--- src/rtl/fetch_decode_unit_if.sv ---
// Bus bundle between the sequencer, the program loader and the ALU.
// master: sequencer side (drives opcode/a/b); slave: loader + ALU side.
interface fetch_decode_unit_if #(
    parameter int PC_W = 4
);
    logic            prog_we;
    logic [PC_W-1:0] prog_addr;
    logic [15:0]     prog_data;
    logic [7:0]      alu_result;
    logic            alu_carry;
    logic [2:0]      opcode;
    logic [7:0]      a;
    logic [7:0]      b;

    modport master (
        input  prog_we, prog_addr, prog_data,
        input  alu_result, alu_carry,
        output opcode, a, b
    );

    modport slave (
        output prog_we, prog_addr, prog_data,
        output alu_result, alu_carry,
        input  opcode, a, b
    );
endinterface

--- src/rtl/fetch_decode_unit.sv ---
// Fetch/decode sequencer: program memory, pc, 4x8 register file, flags.
// Ports: clk, rst (async high), start, bus (prog load + ALU), pc, busy,
// halted, zero_flag, carry_flag, dbg_sel/dbg_data register peek.
module fetch_decode_unit #(
    parameter int PC_W = 4
) (
    input  logic                clk,
    input  logic                rst,
    input  logic                start,
    fetch_decode_unit_if.master bus,
    output logic [PC_W-1:0]     pc,
    output logic                busy,
    output logic                halted,
    output logic                zero_flag,
    output logic                carry_flag,
    input  logic [1:0]          dbg_sel,
    output logic [7:0]          dbg_data
);
    localparam int DEPTH = 2 ** PC_W;

    typedef enum logic [2:0] {
        S_IDLE,
        S_FETCH,
        S_DECODE,
        S_EXEC,
        S_WB,
        S_HALTED
    } state_t;

    state_t      state;
    logic [15:0] mem [DEPTH];
    logic [15:0] ir;
    logic [7:0]  regs [4];

    logic [1:0]      cls;
    logic [2:0]      op;
    logic [1:0]      rd;
    logic [1:0]      rs1;
    logic [1:0]      rs2;
    logic [7:0]      imm;
    logic [PC_W-1:0] target;
    logic            mem_we;

    assign cls    = ir[15:14];
    assign op     = ir[13:11];
    assign rd     = ir[10:9];
    assign rs1    = ir[8:7];
    assign rs2    = ir[6:5];
    assign imm    = ir[7:0];
    assign target = ir[PC_W-1:0];

    assign busy   = (state == S_FETCH) || (state == S_DECODE) ||
                    (state == S_EXEC)  || (state == S_WB);
    assign halted = (state == S_HALTED);

    assign dbg_data = regs[dbg_sel];

    // Loading is only possible while the core is parked.
    assign mem_we = bus.prog_we && !busy;

    // Program memory survives reset, so it has no reset branch.
    always_ff @(posedge clk) begin
        if (mem_we) begin
            mem[bus.prog_addr] <= bus.prog_data;
        end
    end

    always_ff @(posedge clk or posedge rst) begin
        if (rst) begin
            state      <= S_IDLE;
            pc         <= '0;
            ir         <= '0;
            bus.opcode <= '0;
            bus.a      <= '0;
            bus.b      <= '0;
            zero_flag  <= 1'b0;
            carry_flag <= 1'b0;
            for (int i = 0; i < 4; i++) begin
                regs[i] <= '0;
            end
        end else begin
            unique case (state)
                S_IDLE, S_HALTED: begin
                    if (start) begin
                        pc    <= '0;
                        state <= S_FETCH;
                    end
                end
                S_FETCH: begin
                    ir    <= mem[pc];
                    state <= S_DECODE;
                end
                S_DECODE: begin
                    unique case (cls)
                        2'b00: begin
                            // Operands latched here so rd may alias rs1/rs2.
                            bus.opcode <= op;
                            bus.a      <= regs[rs1];
                            bus.b      <= regs[rs2];
                            state      <= S_EXEC;
                        end
                        2'b01: begin
                            state <= S_WB;
                        end
                        2'b10: begin
                            pc    <= zero_flag ? target : pc + 1'b1;
                            state <= S_FETCH;
                        end
                        default: begin
                            state <= S_HALTED;
                        end
                    endcase
                end
                S_EXEC: begin
                    state <= S_WB;
                end
                S_WB: begin
                    if (cls == 2'b00) begin
                        regs[rd]   <= bus.alu_result;
                        zero_flag  <= (bus.alu_result == 8'h00);
                        carry_flag <= bus.alu_carry;
                    end else begin
                        regs[rd] <= imm;
                    end
                    pc    <= pc + 1'b1;
                    state <= S_FETCH;
                end
                default: begin
                    state <= S_IDLE;
                end
            endcase
        end
    end
endmodule

--- src/flat_wrapper.sv ---
// flat-port wrapper written by rule: the top's interface ports become plain ports
module fetch_decode_unit_flat 
#(
    parameter int PC_W = 4
)
  (clk, rst, start, pc, busy, halted, zero_flag, carry_flag, dbg_sel, dbg_data, bus_prog_we, bus_prog_addr, bus_prog_data, bus_alu_result, bus_alu_carry, bus_opcode, bus_a, bus_b);
  fetch_decode_unit_if #(.PC_W(PC_W)) bus_i ();
  input  logic clk;
  input  logic rst;
  input  logic start;
  output logic [PC_W-1:0] pc;
  output logic busy;
  output logic halted;
  output logic zero_flag;
  output logic carry_flag;
  input  logic [1:0] dbg_sel;
  output logic [7:0] dbg_data;
  input wire logic [$bits(bus_i.prog_we)-1:0] bus_prog_we;
  input wire logic [$bits(bus_i.prog_addr)-1:0] bus_prog_addr;
  input wire logic [$bits(bus_i.prog_data)-1:0] bus_prog_data;
  input wire logic [$bits(bus_i.alu_result)-1:0] bus_alu_result;
  input wire logic [$bits(bus_i.alu_carry)-1:0] bus_alu_carry;
  output wire logic [$bits(bus_i.opcode)-1:0] bus_opcode;
  output wire logic [$bits(bus_i.a)-1:0] bus_a;
  output wire logic [$bits(bus_i.b)-1:0] bus_b;
  assign bus_i.prog_we = bus_prog_we;
  assign bus_i.prog_addr = bus_prog_addr;
  assign bus_i.prog_data = bus_prog_data;
  assign bus_i.alu_result = bus_alu_result;
  assign bus_i.alu_carry = bus_alu_carry;
  assign bus_opcode = bus_i.opcode;
  assign bus_a = bus_i.a;
  assign bus_b = bus_i.b;
  fetch_decode_unit #(.PC_W(PC_W)) u_core (.clk(clk), .rst(rst), .start(start), .bus(bus_i), .pc(pc), .busy(busy), .halted(halted), .zero_flag(zero_flag), .carry_flag(carry_flag), .dbg_sel(dbg_sel), .dbg_data(dbg_data));
endmodule
--- config.mk ---
export PLATFORM = ihp-sg13g2
export DESIGN_NAME = fetch_decode_unit_flat
export DESIGN_NICKNAME = d
export VERILOG_FILES = /design/src/rtl/fetch_decode_unit_if.sv /design/src/rtl/fetch_decode_unit.sv /design/src/flat_wrapper.sv
export SDC_FILE = /design/constraint.sdc
export NUM_CORES = 1
export LEC_CHECK = 0
export BUFFER_PORTS_ARGS = -buffer_cell sg13g2_buf_2
export CELL_PAD_IN_SITES_DETAIL_PLACEMENT = 0
export CELL_PAD_IN_SITES_GLOBAL_PLACEMENT = 1
export CORE_AREA = 20 20 234 258
export DETAILED_ROUTE_END_ITERATION = 6
export DIE_AREA = 0 0 254 278
export PLACE_DENSITY = 0.94
export REMOVE_ABC_BUFFERS = 1
export SYNTH_ARGS = -nofsm -noshare
export SYNTH_HDL_FRONTEND = slang
export SYNTH_SLANG_ARGS = --single-unit
--- constraint.sdc ---
create_clock -name clk -period 3.75 [get_ports clk]
set_clock_uncertainty 0.1 [all_clocks]
set_input_delay 0 -clock clk [delete_from_list [all_inputs] [get_ports clk]]
set_output_delay 0 -clock clk [all_outputs]
set_load 0.03 [all_outputs]
==> out/results.tsv, run 1 <==
stage	metric	value	unit
synthesis	ys_types	30	
clocking	post-cts-setup-buffers	0	
clocking	cts_buffers	51	
drt	wl	48400	um
global_routing	grt_max_degree	9	
global_routing	first_global_vias	9951	
timing	drv_slew	0	
drt	metal4WireLength	1260	um
synthesis	ys.flop_type	dfrbpq_1	
placed_design	gp_congestion	0.502	
synthesis	yosys.area.top_type	dfrbpq_1	
global_routing	grt_pass1_wl	73800	um
placed_design	hpwl	35900	um
clocking	insertion_delay	0.32	ns
critical_path	crit_path_start	u_core.state[2]$_DFFE_PP0P_	
floorplanning	dieWidth	254	um
floorplanning	tap-cell-count	0	
timing	drv_fanout	0	
floorplanning	die_h	278	um
timing	hold_ws	0.125	ns
critical_path	cp.arrival	2.11	ns
drt	drt-initial-drc-count	376	
timing	fmax	0.497	GHz
clocking	cts_root_buf	buf_8	
clocking	cts_sinks	332	
drt	ant_nets	0	
drt	dr_total_vias	9128	
synthesis	yosysMostFrequentCell	mux2_1	
synthesis	yosysSeqAreaShare	57.4	%
critical_path	cp_max_fo	8	
timing	tns	0	ns
synthesis	mappedNetlistArea	28300	um2
clocking	htree_levels	3	
critical_path	path_cells	nand2b_1 > nor4_1 > buf_1 > mux2_1	
timing	fin_crit	2.01	ns
layout	fin_nets	1480	
drt	drc	0	
clocking	cts_tree	built	
timing	max-slew-margin-rel	55.8	%
layout	area_delta_synth_final	17.9	%
synthesis	synthTopCellsByCount	mux2_1 (335), dfrbpq_1 (332), mux4_1 (86)	
worst_hold_path	hold_path.class	input pin to flop	
pwr	power_density	393	nW/um2
timing	rsz0062_at_grt	false	
synthesis	syn_inst	1029	
floorplanning	core_region_area	50100	um2
critical_path	crit_path_end_kind	flop	
timing	hold_viol_final	0	
clocking	cts_resized	0	
run	drv_cap	0	
floorplanning	die-area	70600	um2
critical_path	cp_slowest_cell	nor4_1	
drt	wirelength_metal2	25500	um
synthesis	yosysWarnings	1	
drt	vias_per_cell	6.30	
synthesis	synth_top_cell_area_share	57.4	%
critical_path	cpPeakStageDelay	0.83	ns
layout	layout-drive-gt1-share	9.31	%
layout	num_antenna_cells	0	
pwr	ir_worst_vdd	5090	uV
worst_hold_path	hold_start	bus_prog_we	
synthesis	ys_ff_latch	332	
global_routing	antenna_found_initial	0	
drt	avgRoutedWirePerCell	33.4	um
pwr	leakagePower	1310	nW
synthesis	avgSynthCellArea	27.5	um2
global_routing	grt_overflow	0	
clocking	clk_pin_slew_worst_paths	0.03	ns
synthesis	synth.area.top_cells	dfrbpq_1 (57%), mux2_1 (21%), mux4_1 (12%)	
timing	worst_pin_slew	1.11	ns
floorplanning	initial_core_util	56.6	%
timing	setup_viol	0	
critical_path	cp_top_family	simple AND/OR/NAND/NOR gates	
status	outcome	finished clean	
critical_path	start_kind	flop	
critical_path	crit_required	3.85	ns
critical_path	r2r-start	u_core.state[2]$_DFFE_PP0P_	
clocking	ctsLongestPathBuffers	3	
drt	wl_metal3	21700	um
critical_path	cp_num_buf_inv	1	
timing	fin_crit_sh	53.6	%
critical_path	crit_type	flop to flop	
floorplanning	ios	70	
global_routing	track_usage	9.01	%
placed_design	numPortBuffers	69	
floorplanning	rows	62	
drt	first_pass_iters	4	
-- worst min-delay path, cell delays in order --
cell and delay, ns:
buf_2 0.07, inv_1 0.05, a21o_2 0.10, nor4_1 0.14, mux2_1 0.13
-- power by group --
| group | internal [mW] | switching, mW |
|---|---|---|
| logic | 1.82 | 1.14 |
| clock network | 2.03 | 1.03 |
| registers | 6.58 | 0.518 |
-- path summary, 6_finish.rpt --
kind	end	slack, ns	depth (start not counted)
min	u_core.mem[12][6]$_DFFE_PP_	0.13	5
max in group asynchronous	u_core.regs[15]$_DFFE_PP0P_	2.29	7
min reg2reg	u_core.bus.b[1]$_DFFE_PP0P_	0.21	1
max	u_core.bus.b[4]$_DFFE_PP0P_	1.74	4
max reg2reg	u_core.bus.b[4]$_DFFE_PP0P_	1.74	4
min in group asynchronous	u_core.bus.opcode[2]$_DFFE_PP0P_	0.33	3
-- timing repair --
| item | in CTS | in global routing |
|---|---|---|
| hold buffers | 33 | 0 |
| hold endpoints to repair | 215 | 0 |
| endpoints found under the setup margin | 0 | 0 |
-- logic make-up after synthesis --
family                 share of synthesized area (%)
AND/OR/NAND/NOR                                 2.58
multiplexers                                    33.0
buffers and inverters                           4.46
flip-flops                                      57.4
other                                         0.0256
AO/OA/AOI/OAI                                   2.48
-- cell type report --
class,instances,area [um2]
fill,2071,16700
sequential,332,16300
multi-input combinational,575,10800
clock buffer,57,2390
timing repair buffer,219,2020
tie,256,1860
inverter,10,54.4
clock inverter,1,10.9
-- registers in the layout (all words and copies together), names as in the netlist --
signal	flops
u_core.mem	256
u_core.regs	32
u_core.ir	16
u_core.bus.a	8
u_core.bus.b	8
u_core.pc	4
u_core.bus.opcode	3
u_core.state	3
u_core.carry_flag	1
u_core.zero_flag	1
-- layer usage --
| layer | up-vias | global-route usage, % | share of wire, % |
|---|---|---|---|
| Metal5 | - | 0 | 0 |
| Metal4 | 0 | 0.124 | 2.6 |
| Metal3 | 165 | 14.4 | 45 |
| Metal2 | 4230 | 22.4 | 53 |
| Metal1 | 4733 | - | - |
-- metrics by stage --
stage / area, um2 / setup slack [ns] / total power, mW / std cells / utilization, %
floorplan: 29000 / 0.870 / 9.55 / 1173 / -
global placement: 30400 / 1.73 / 9.97 / 1359 / 60.8
detailed placement: 30400 / 1.73 / 10.1 / 1359 / 60.8
CTS: 33400 / 1.73 / 13.1 / 1450 / 66.7
global route: 33400 / 1.56 / 13.5 / 1450 / 66.7
finish: 33400 / 1.74 / 13.1 / 1450 / 66.7
-- cell usage in the layout, fill, tap and decap left out, types with 2 or more instances in the layout --
master,synthesis,final
a21oi_1,2,2
a22oi_1,22,22
and2_1,11,11
buf_1,59,116
buf_16,1,48
buf_2,19,70
buf_8,11,9
dfrbpq_1,332,332
dlygate4sd3_1,0,33
inv_1,10,10
mux2_1,335,335
mux4_1,86,86
nand2_1,9,9
nand2b_1,8,8
nand3_1,8,8
nand4_1,2,2
nor2_1,24,24
nor2_2,2,2
nor2b_1,5,5
nor3_1,5,5
nor3_2,2,2
nor4_1,5,5
o21ai_1,43,43
tiehi,1,256
Power figures use the tool's default switching activity.
==> run 2: changes to the inputs <==
--- a/config.mk
+++ b/config.mk
@@ -8,10 +8,10 @@
 export BUFFER_PORTS_ARGS = -buffer_cell sg13g2_buf_2
 export CELL_PAD_IN_SITES_DETAIL_PLACEMENT = 0
 export CELL_PAD_IN_SITES_GLOBAL_PLACEMENT = 1
-export CORE_AREA = 20 20 234 258
+export CORE_AREA = 20 20 253 279
 export DETAILED_ROUTE_END_ITERATION = 6
-export DIE_AREA = 0 0 254 278
-export PLACE_DENSITY = 0.94
+export DIE_AREA = 0 0 273 299
+export PLACE_DENSITY = 0.85
 export REMOVE_ABC_BUFFERS = 1
 export SYNTH_ARGS = -nofsm -noshare
 export SYNTH_HDL_FRONTEND = slang
==> constraint.sdc (replaced) <==
create_clock -name clk -period 1.8 [get_ports clk]
set_clock_uncertainty 0.1 [all_clocks]
set_input_delay 0 -clock clk [delete_from_list [all_inputs] [get_ports clk]]
set_output_delay 0 -clock clk [all_outputs]
set_load 0.03 [all_outputs]
==> run 2 against run 1 <==
First-iteration DRC count rose by 19%. Critical path depth rose by 2. Final cell count rose by 1.7%. Combinational power rose by 120%. Die area rose by 16%. Non-clock buffer count rose by 24. Critical path type unchanged. Highest routed layer is now Metal5.
==> out/results.tsv, run 2 (synthesis results as in run 1) <==
stage	metric	value	unit	change
status	outcome	finished clean		
floorplanning	core_region_area	59000	um2	+18%
placed_design	preCtsSetupSlack	0.244	ns	-1.49 ns
clocking	cts_resized	0		unchanged
layout	fin_nets	1504		+1.6%
critical_path	cp_num_buf_inv	1		unchanged
critical_path	path_cells	or3_1 > a21o_2 > nor3_2 > nand2_1 > buf_1 > mux2_1		
drt	drc	0		unchanged
drt	avgRoutedWirePerCell	33.0	um	-1.3%
placed_design	gp_congestion	0.472		-6.0%
clocking	clk_pin_slew_worst_paths	0.03	ns	about the same
worst_hold_path	hold_start	bus_prog_addr[3]		
critical_path	cp_max_fo	7		-1
critical_path	crit_path_end_kind	flop		
layout	layout-drive-gt1-share	11.6	%	+2.3 points
drt	ant_nets	0		unchanged
drt	wirelength_metal2	26500	um	+4.2%
global_routing	grt_overflow	0		unchanged
pwr	leakagePower	1840	nW	+41%
layout	largest_reg_flops	256		unchanged
global_routing	track_usage	7.78	%	-1.2 points
layout	fin_util	57.2	%	-9.4 points
clocking	cts_buffers	51		unchanged
global_routing	antenna_found_initial	0		unchanged
critical_path	cp_slowest_cell	buf_1		
timing	max-slew-margin-rel	83.5	%	+28 points
layout	final_cell_mix	mux2_1 (335), dfrbpq_1 (332), tiehi (256)		
clocking	cts_hold_buf	30		-9.1%
critical_path	crit_cells	6		+2
timing	hold_viol_final	0		unchanged
drt	wl	48600	um	+0.32%
clocking	cts_root_buf	buf_8		
run	drv_cap	0		unchanged
critical_path	crit_type	flop to flop		
floorplanning	initial_core_util	48.0	%	-8.5 points
timing	drv_slew	0		unchanged
layout	fillers	2819		+36%
layout	area_delta_synth_final	19.1	%	
floorplanning	die_h	299	um	+7.6%
layout	layout_commonest_cell	mux2_1		
drt	drt-initial-drc-count	449		+19%
clocking	ctsLongestPathBuffers	3		unchanged
layout	num_antenna_cells	0		unchanged
critical_path	start_kind	flop		
drt	metal4WireLength	738	um	-41%
timing	fmax	0.634	GHz	+28%
critical_path	r2r_end	u_core.mem[10][13]$_DFFE_PP_		
timing	layout_setup_ws	0.223	ns	-1.52 ns
timing	tns	0	ns	unchanged
critical_path	reg2reg_depth	6		+2
layout	final_area	33700	um2	+1.1%
critical_path	cp.arrival	1.68	ns	-0.43 ns
timing	drv_fanout	0		unchanged
global_routing	first_global_vias	10024		+0.73%
layout	largest-register	u_core.mem		
global_routing	grt_pass1_wl	73800	um	about the same
clocking	htree_levels	3		unchanged
floorplanning	rows	67		+8.1%
placed_design	hpwl	36800	um	+2.6%
timing	setup_viol	0		unchanged
floorplanning	ios	70		unchanged
clocking	cts_tree	built		
placed_design	place_area	30900	um2	+1.4%
drt	vias_per_cell	6.15		-2.2%
critical_path	r2r_slack	0.22	ns	-1.52 ns
clocking	cts_sinks	332		unchanged
timing	fin_crit_sh	87.6	%	+34 points
worst_hold_path	holdPathEnd	u_core.mem[6][4]$_DFFE_PP_		
drt	wl_metal3	21300	um	-1.9%
floorplanning	tap-cell-count	0		unchanged
clocking	post-cts-setup-buffers	0		unchanged
worst_hold_path	hold_depth	4		-1
critical_path	crit_required	1.90	ns	-1.95 ns
layout	multi_input_area	10800	um2	unchanged
critical_path	r2r-start	u_core.state[1]$_DFFE_PP0P_		
global_routing	grt_max_degree	9		unchanged
layout	top_regs	u_core.mem x256, u_core.regs x32, u_core.ir x16		
drt	first_pass_iters	4		unchanged
critical_path	cp_top_family	simple AND/OR/NAND/NOR gates		
timing	fin_crit	1.58	ns	-0.434 ns
timing	rsz0062_at_grt	false		
placed_design	numPortBuffers	69		unchanged
floorplanning	dieWidth	273	um	+7.5%
layout	seq_area	16300	um2	unchanged
pwr	power_density	816	nW/um2	+110%
clocking	insertion_delay	0.32	ns	about the same
timing	hold_ws	0.0240	ns	-0.101 ns
pwr	ir_worst_vdd	10100	uV	+99%
critical_path	cpPeakStageDelay	0.26	ns	-0.57 ns
floorplanning	die-area	81600	um2	+16%
timing	worst_pin_slew	0.413	ns	-0.695 ns
drt	dr_total_vias	9071		-0.62%
worst_hold_path	hold_path.class	input pin to flop		
-- run 2: power by group --
part	switching [mW]	internal, mW
Clock	2.15	4.22
Combinational	2.48	3.91
Sequential	1.06	13.7
-- run 2: worst max-delay path by stage --
stage	start	end	slack, ns
after floorplan	u_core.pc[0]$_DFFE_PP0P_	u_core.ir[1]$_DFFE_PP0P_	-1.08
after global placement	u_core.state[1]$_DFFE_PP0P_	u_core.mem[15][0]$_DFFE_PP_	0.26
after detailed placement	u_core.state[1]$_DFFE_PP0P_	u_core.mem[12][0]$_DFFE_PP_	0.24
after CTS	u_core.state[1]$_DFFE_PP0P_	u_core.mem[7][12]$_DFFE_PP_	0.24
after global routing	u_core.state[1]$_DFFE_PP0P_	u_core.mem[3][9]$_DFFE_PP_	0.12
final	u_core.state[1]$_DFFE_PP0P_	u_core.mem[10][13]$_DFFE_PP_	0.22
-- run 2: cell type report --
cell class / instances / share of cell area [%]
Sequential cell: 332 / 48.2
Multi-Input combinational cell: 575 / 32.0
Clock buffer: 57 / 7.08
Timing Repair Buffer: 243 / 7.05
Tie cell: 256 / 5.51
Inverter: 10 / 0.161
Clock inverter: 1 / 0.0323
-- run 2: layer usage --
layer | part of all wire, % | up-vias | track usage, %
Metal5 | 0.010 | - | 0
Metal4 | 1.5 | 2 | 0.157
Metal3 | 44 | 104 | 12.4
Metal2 | 55 | 4191 | 19.2
Metal1 | - | 4774 | -
-- run 2: tightest hold or removal path: stages --
cell and delay (ns):
buf_2 0.09, nor2b_1 0.09, nand2_1 0.08, mux2_1 0.11
-- run 2: through the flow --
| stage | instances | power [mW] |
|---|---|---|
| 6_report | 1474 | 27.5 |
| 5_1_grt | 1474 | 28.5 |
| 4_1_cts | 1474 | 27.6 |
| 3_5_place_dp | 1386 | 21.2 |
| 3_3_place_gp | 1386 | 21.0 |
| 2_1_floorplan | 1173 | 19.8 |
==> run 3: changes to the inputs <==
==> constraint.sdc (replaced) <==
create_clock -name clk -period 1.8 [get_ports clk]
set_clock_uncertainty 0.1 [all_clocks]
set_input_delay 0.45 -clock clk [delete_from_list [all_inputs] [get_ports clk]]
set_output_delay 0.45 -clock clk [all_outputs]
set_load 0.03 [all_outputs]
==> run 3 against run 2 <==
Non-clock buffer count fell by 19. Wire length rose by 3.1%. Worst setup slack got worse by 0.086 ns. Maximum frequency fell by 5.2%. Highest routed layer is now Metal4. Sequential cell count did not move. Final cell count fell by 1.3%.
==> out/results.tsv, run 3 (synthesis results as in run 1) <==
stage	metric	value	unit	change
floorplanning	dieWidth	273	um	unchanged
drt	first_pass_iters	4		unchanged
floorplanning	rows	67		unchanged
floorplanning	initial_core_util	48.0	%	unchanged
pwr	power_density	823	nW/um2	+0.90%
layout	final_area	33300	um2	-1.2%
placed_design	dp.cells	1397		+0.79%
timing	fmax	0.601	GHz	-5.2%
critical_path	path_cells	buf_1 > buf_1 > and2_1 > buf_2		
critical_path	cp_slowest_cell	dfrbpq_1		
timing	drv_fanout	0		unchanged
worst_hold_path	hold_path.class	flop to flop		
clocking	cts_sinks	332		unchanged
global_routing	grt_overflow	0		unchanged
global_routing	grt.busiest_layer	Metal2		
global_routing	first_global_vias	10037		+0.13%
worst_hold_path	holdPathEnd	u_core.bus.a[5]$_DFFE_PP0P_		
timing	rsz0062_at_grt	false		
critical_path	reg2reg_depth	6		unchanged
global_routing	antenna_found_initial	0		unchanged
timing	max-slew-margin-rel	86.2	%	+2.7 points
run	drv_cap	0		unchanged
critical_path	crit_path_end_kind	primary output		
clocking	clk_pin_slew_worst_paths	0.03	ns	about the same
critical_path	r2r_slack	0.18	ns	-0.04 ns
pwr	seq_power_share	53.8	%	+0.2 points
layout	final_cells	1455		-1.3%
floorplanning	die_h	299	um	unchanged
timing	setup_viol	0		unchanged
critical_path	crit_type	flop to primary output		
drt	vias_per_cell	6.21		+0.97%
critical_path	r2r_end	u_core.mem[15][2]$_DFFE_PP_		
drt	avgRoutedWirePerCell	34.4	um	+4.4%
floorplanning	tap-cell-count	0		unchanged
layout	area_delta_synth_final	17.7	%	
timing	layout_setup_ws	0.137	ns	-0.0863 ns
pwr	p_int	21.8	mW	-0.32%
pwr	leakagePower	1850	nW	+0.77%
pwr	ir_worst_vdd	8290	uV	-18%
drt	drt-initial-drc-count	362		-19%
clocking	htree_levels	3		unchanged
global_routing	grtUsagemetal2	19.8	%	+0.58 points
layout	largest-register	u_core.mem		
global_routing	use_metal4	0.350	%	+0.19 points
floorplanning	die-area	81600	um2	unchanged
drt	dr_total_vias	9041		-0.33%
critical_path	crit_required	1.25	ns	-0.65 ns
placed_design	hpwl	37700	um	+2.3%
critical_path	cpPeakStageDelay	0.22	ns	-0.04 ns
drt	wl	50100	um	+3.1%
layout	final_cell_mix	mux2_1 (335), dfrbpq_1 (332), tiehi (256)		
floorplanning	ios	70		unchanged
clocking	insertion_delay	0.32	ns	about the same
timing	fin_crit	1.66	ns	+0.0863 ns
global_routing	track_usage	8.06	%	+0.29 points
worst_hold_path	hold_start	u_core.bus.a[5]$_DFFE_PP0P_		
critical_path	start_kind	flop		
timing	drv_slew	0		unchanged
pwr	power.share.combinational	23.0	%	-0.2 points
drt	drc	0		unchanged
clocking	cts_root_buf	buf_8		
clocking	cts_buffers	51		unchanged
critical_path	cp_common_cell	buf_1		
timing	worst_pin_slew	0.347	ns	-0.0668 ns
clocking	ctsLongestPathBuffers	3		unchanged
critical_path	r2r-start	u_core.state[1]$_DFFE_PP0P_		
global_routing	metal3_usage	12.8	%	+0.40 points
status	outcome	finished clean		
pwr	power_frac_clock	23.2	%	about the same
placed_design	gp_congestion	0.470		-0.44%
critical_path	cp_max_fo	7		unchanged
clocking	cts_hold_buf	0		-100%
floorplanning	core_region_area	59000	um2	unchanged
placed_design	numPortBuffers	69		unchanged
global_routing	grt_max_degree	9		unchanged
placed_design	preCtsSetupSlack	0.0932	ns	-0.151 ns
worst_hold_path	hold_depth	1		-3
timing	hold_viol_final	0		unchanged
pwr	swShare	20.6	%	-0.022 points
global_routing	grt_pass1_wl	76100	um	+3.1%
layout	largest_reg_flops	256		unchanged
layout	layout_commonest_cell	mux2_1		
critical_path	cp.arrival	1.11	ns	-0.57 ns
layout	num_antenna_cells	0		unchanged
drt	ant_nets	0		unchanged
pwr	power.switching	5.66	mW	-0.45%
layout	fin_nets	1485		-1.3%
critical_path	crit_path_start	u_core.state[0]$_DFFE_PP0P_		
timing	tns	0	ns	unchanged
placed_design	place_area	30900	um2	+0.23%
layout	layout-drive-gt1-share	12.2	%	+0.63 points
clocking	cts_tree	built		
layout	top_regs	u_core.mem x256, u_core.regs x32, u_core.ir x16		
timing	fin_crit_sh	92.4	%	+4.8 points
==> run 3: changes by cell type in the layout (fill, tap and decap cells not counted), sizes merged <==
cell | before | now
buf | 270 | 281
dlygate4sd3 | 30 | 0
==> run 3: power groups by stage <==
stage                     registers (mW)  logic, mW  clock network [mW]
final                               14.7       6.31                6.37
after global routing                15.0       6.76                6.66
after CTS                           14.8       6.35                6.41
after detailed placement            14.8       6.30                   0
after global placement              14.8       6.22                   0
after floorplan                     15.0       4.77                   0
==> run 3: worst max-delay path, delay by kind of cell (launching register included) <==
| family | cells | cell delay (ns) |
|---|---|---|
| and+or+nand+nor | 1 | 0.14 |
| DFF | 1 | 0.22 |
| buffers and inverters | 3 | 0.45 |
==> run 3: final cells by class <==
cell class                      count  area, um2
Multi-Input combinational cell    575      10800
Sequential cell                   332      16300
Inverter                           10       54.4
Clock buffer                       57       2390
Tie cell                          256       1860
Timing Repair Buffer              224       1960
Fill cell                        2849      25600
Clock inverter                      1       10.9
==> run 3: worst max-delay path by stage <==
stage	endpoint	slack [ns]	cells after the start
after floorplan	u_core.ir[1]$_DFFE_PP0P_	-1.08	4
after global placement	u_core.mem[6][4]$_DFFE_PP_	0.10	7
after detailed placement	u_core.mem[6][7]$_DFFE_PP_	0.09	7
after CTS	pc[1]	0.06	3
after global routing	halted	0.03	4
final	halted	0.14	4
==> run 3: per-layer routing <==
| metal | up-vias | wire length, um |
|---|---|---|
| Metal1 | 4754 | - |
| Metal2 | 4142 | 26900 |
| Metal3 | 145 | 21800 |
| Metal4 | 0 | 1360 |
| Metal5 | - | 0 |
==> run 3: what timing repair did <==
item,in CTS,in global routing
endpoints found under the setup margin,0,1
gates resized for setup,0,1
setup buffers,0,0
==> run 3: through the flow <==
stage	utilization, %	hold WS [ns]	total power, mW
after floorplan	-	0.197	19.8
after CTS	56.5	0.198	27.5
after global placement	52.5	0.208	21.0
final	56.5	0.213	27.4
after global routing	56.5	0.200	28.4
after detailed placement	52.5	0.209	21.1
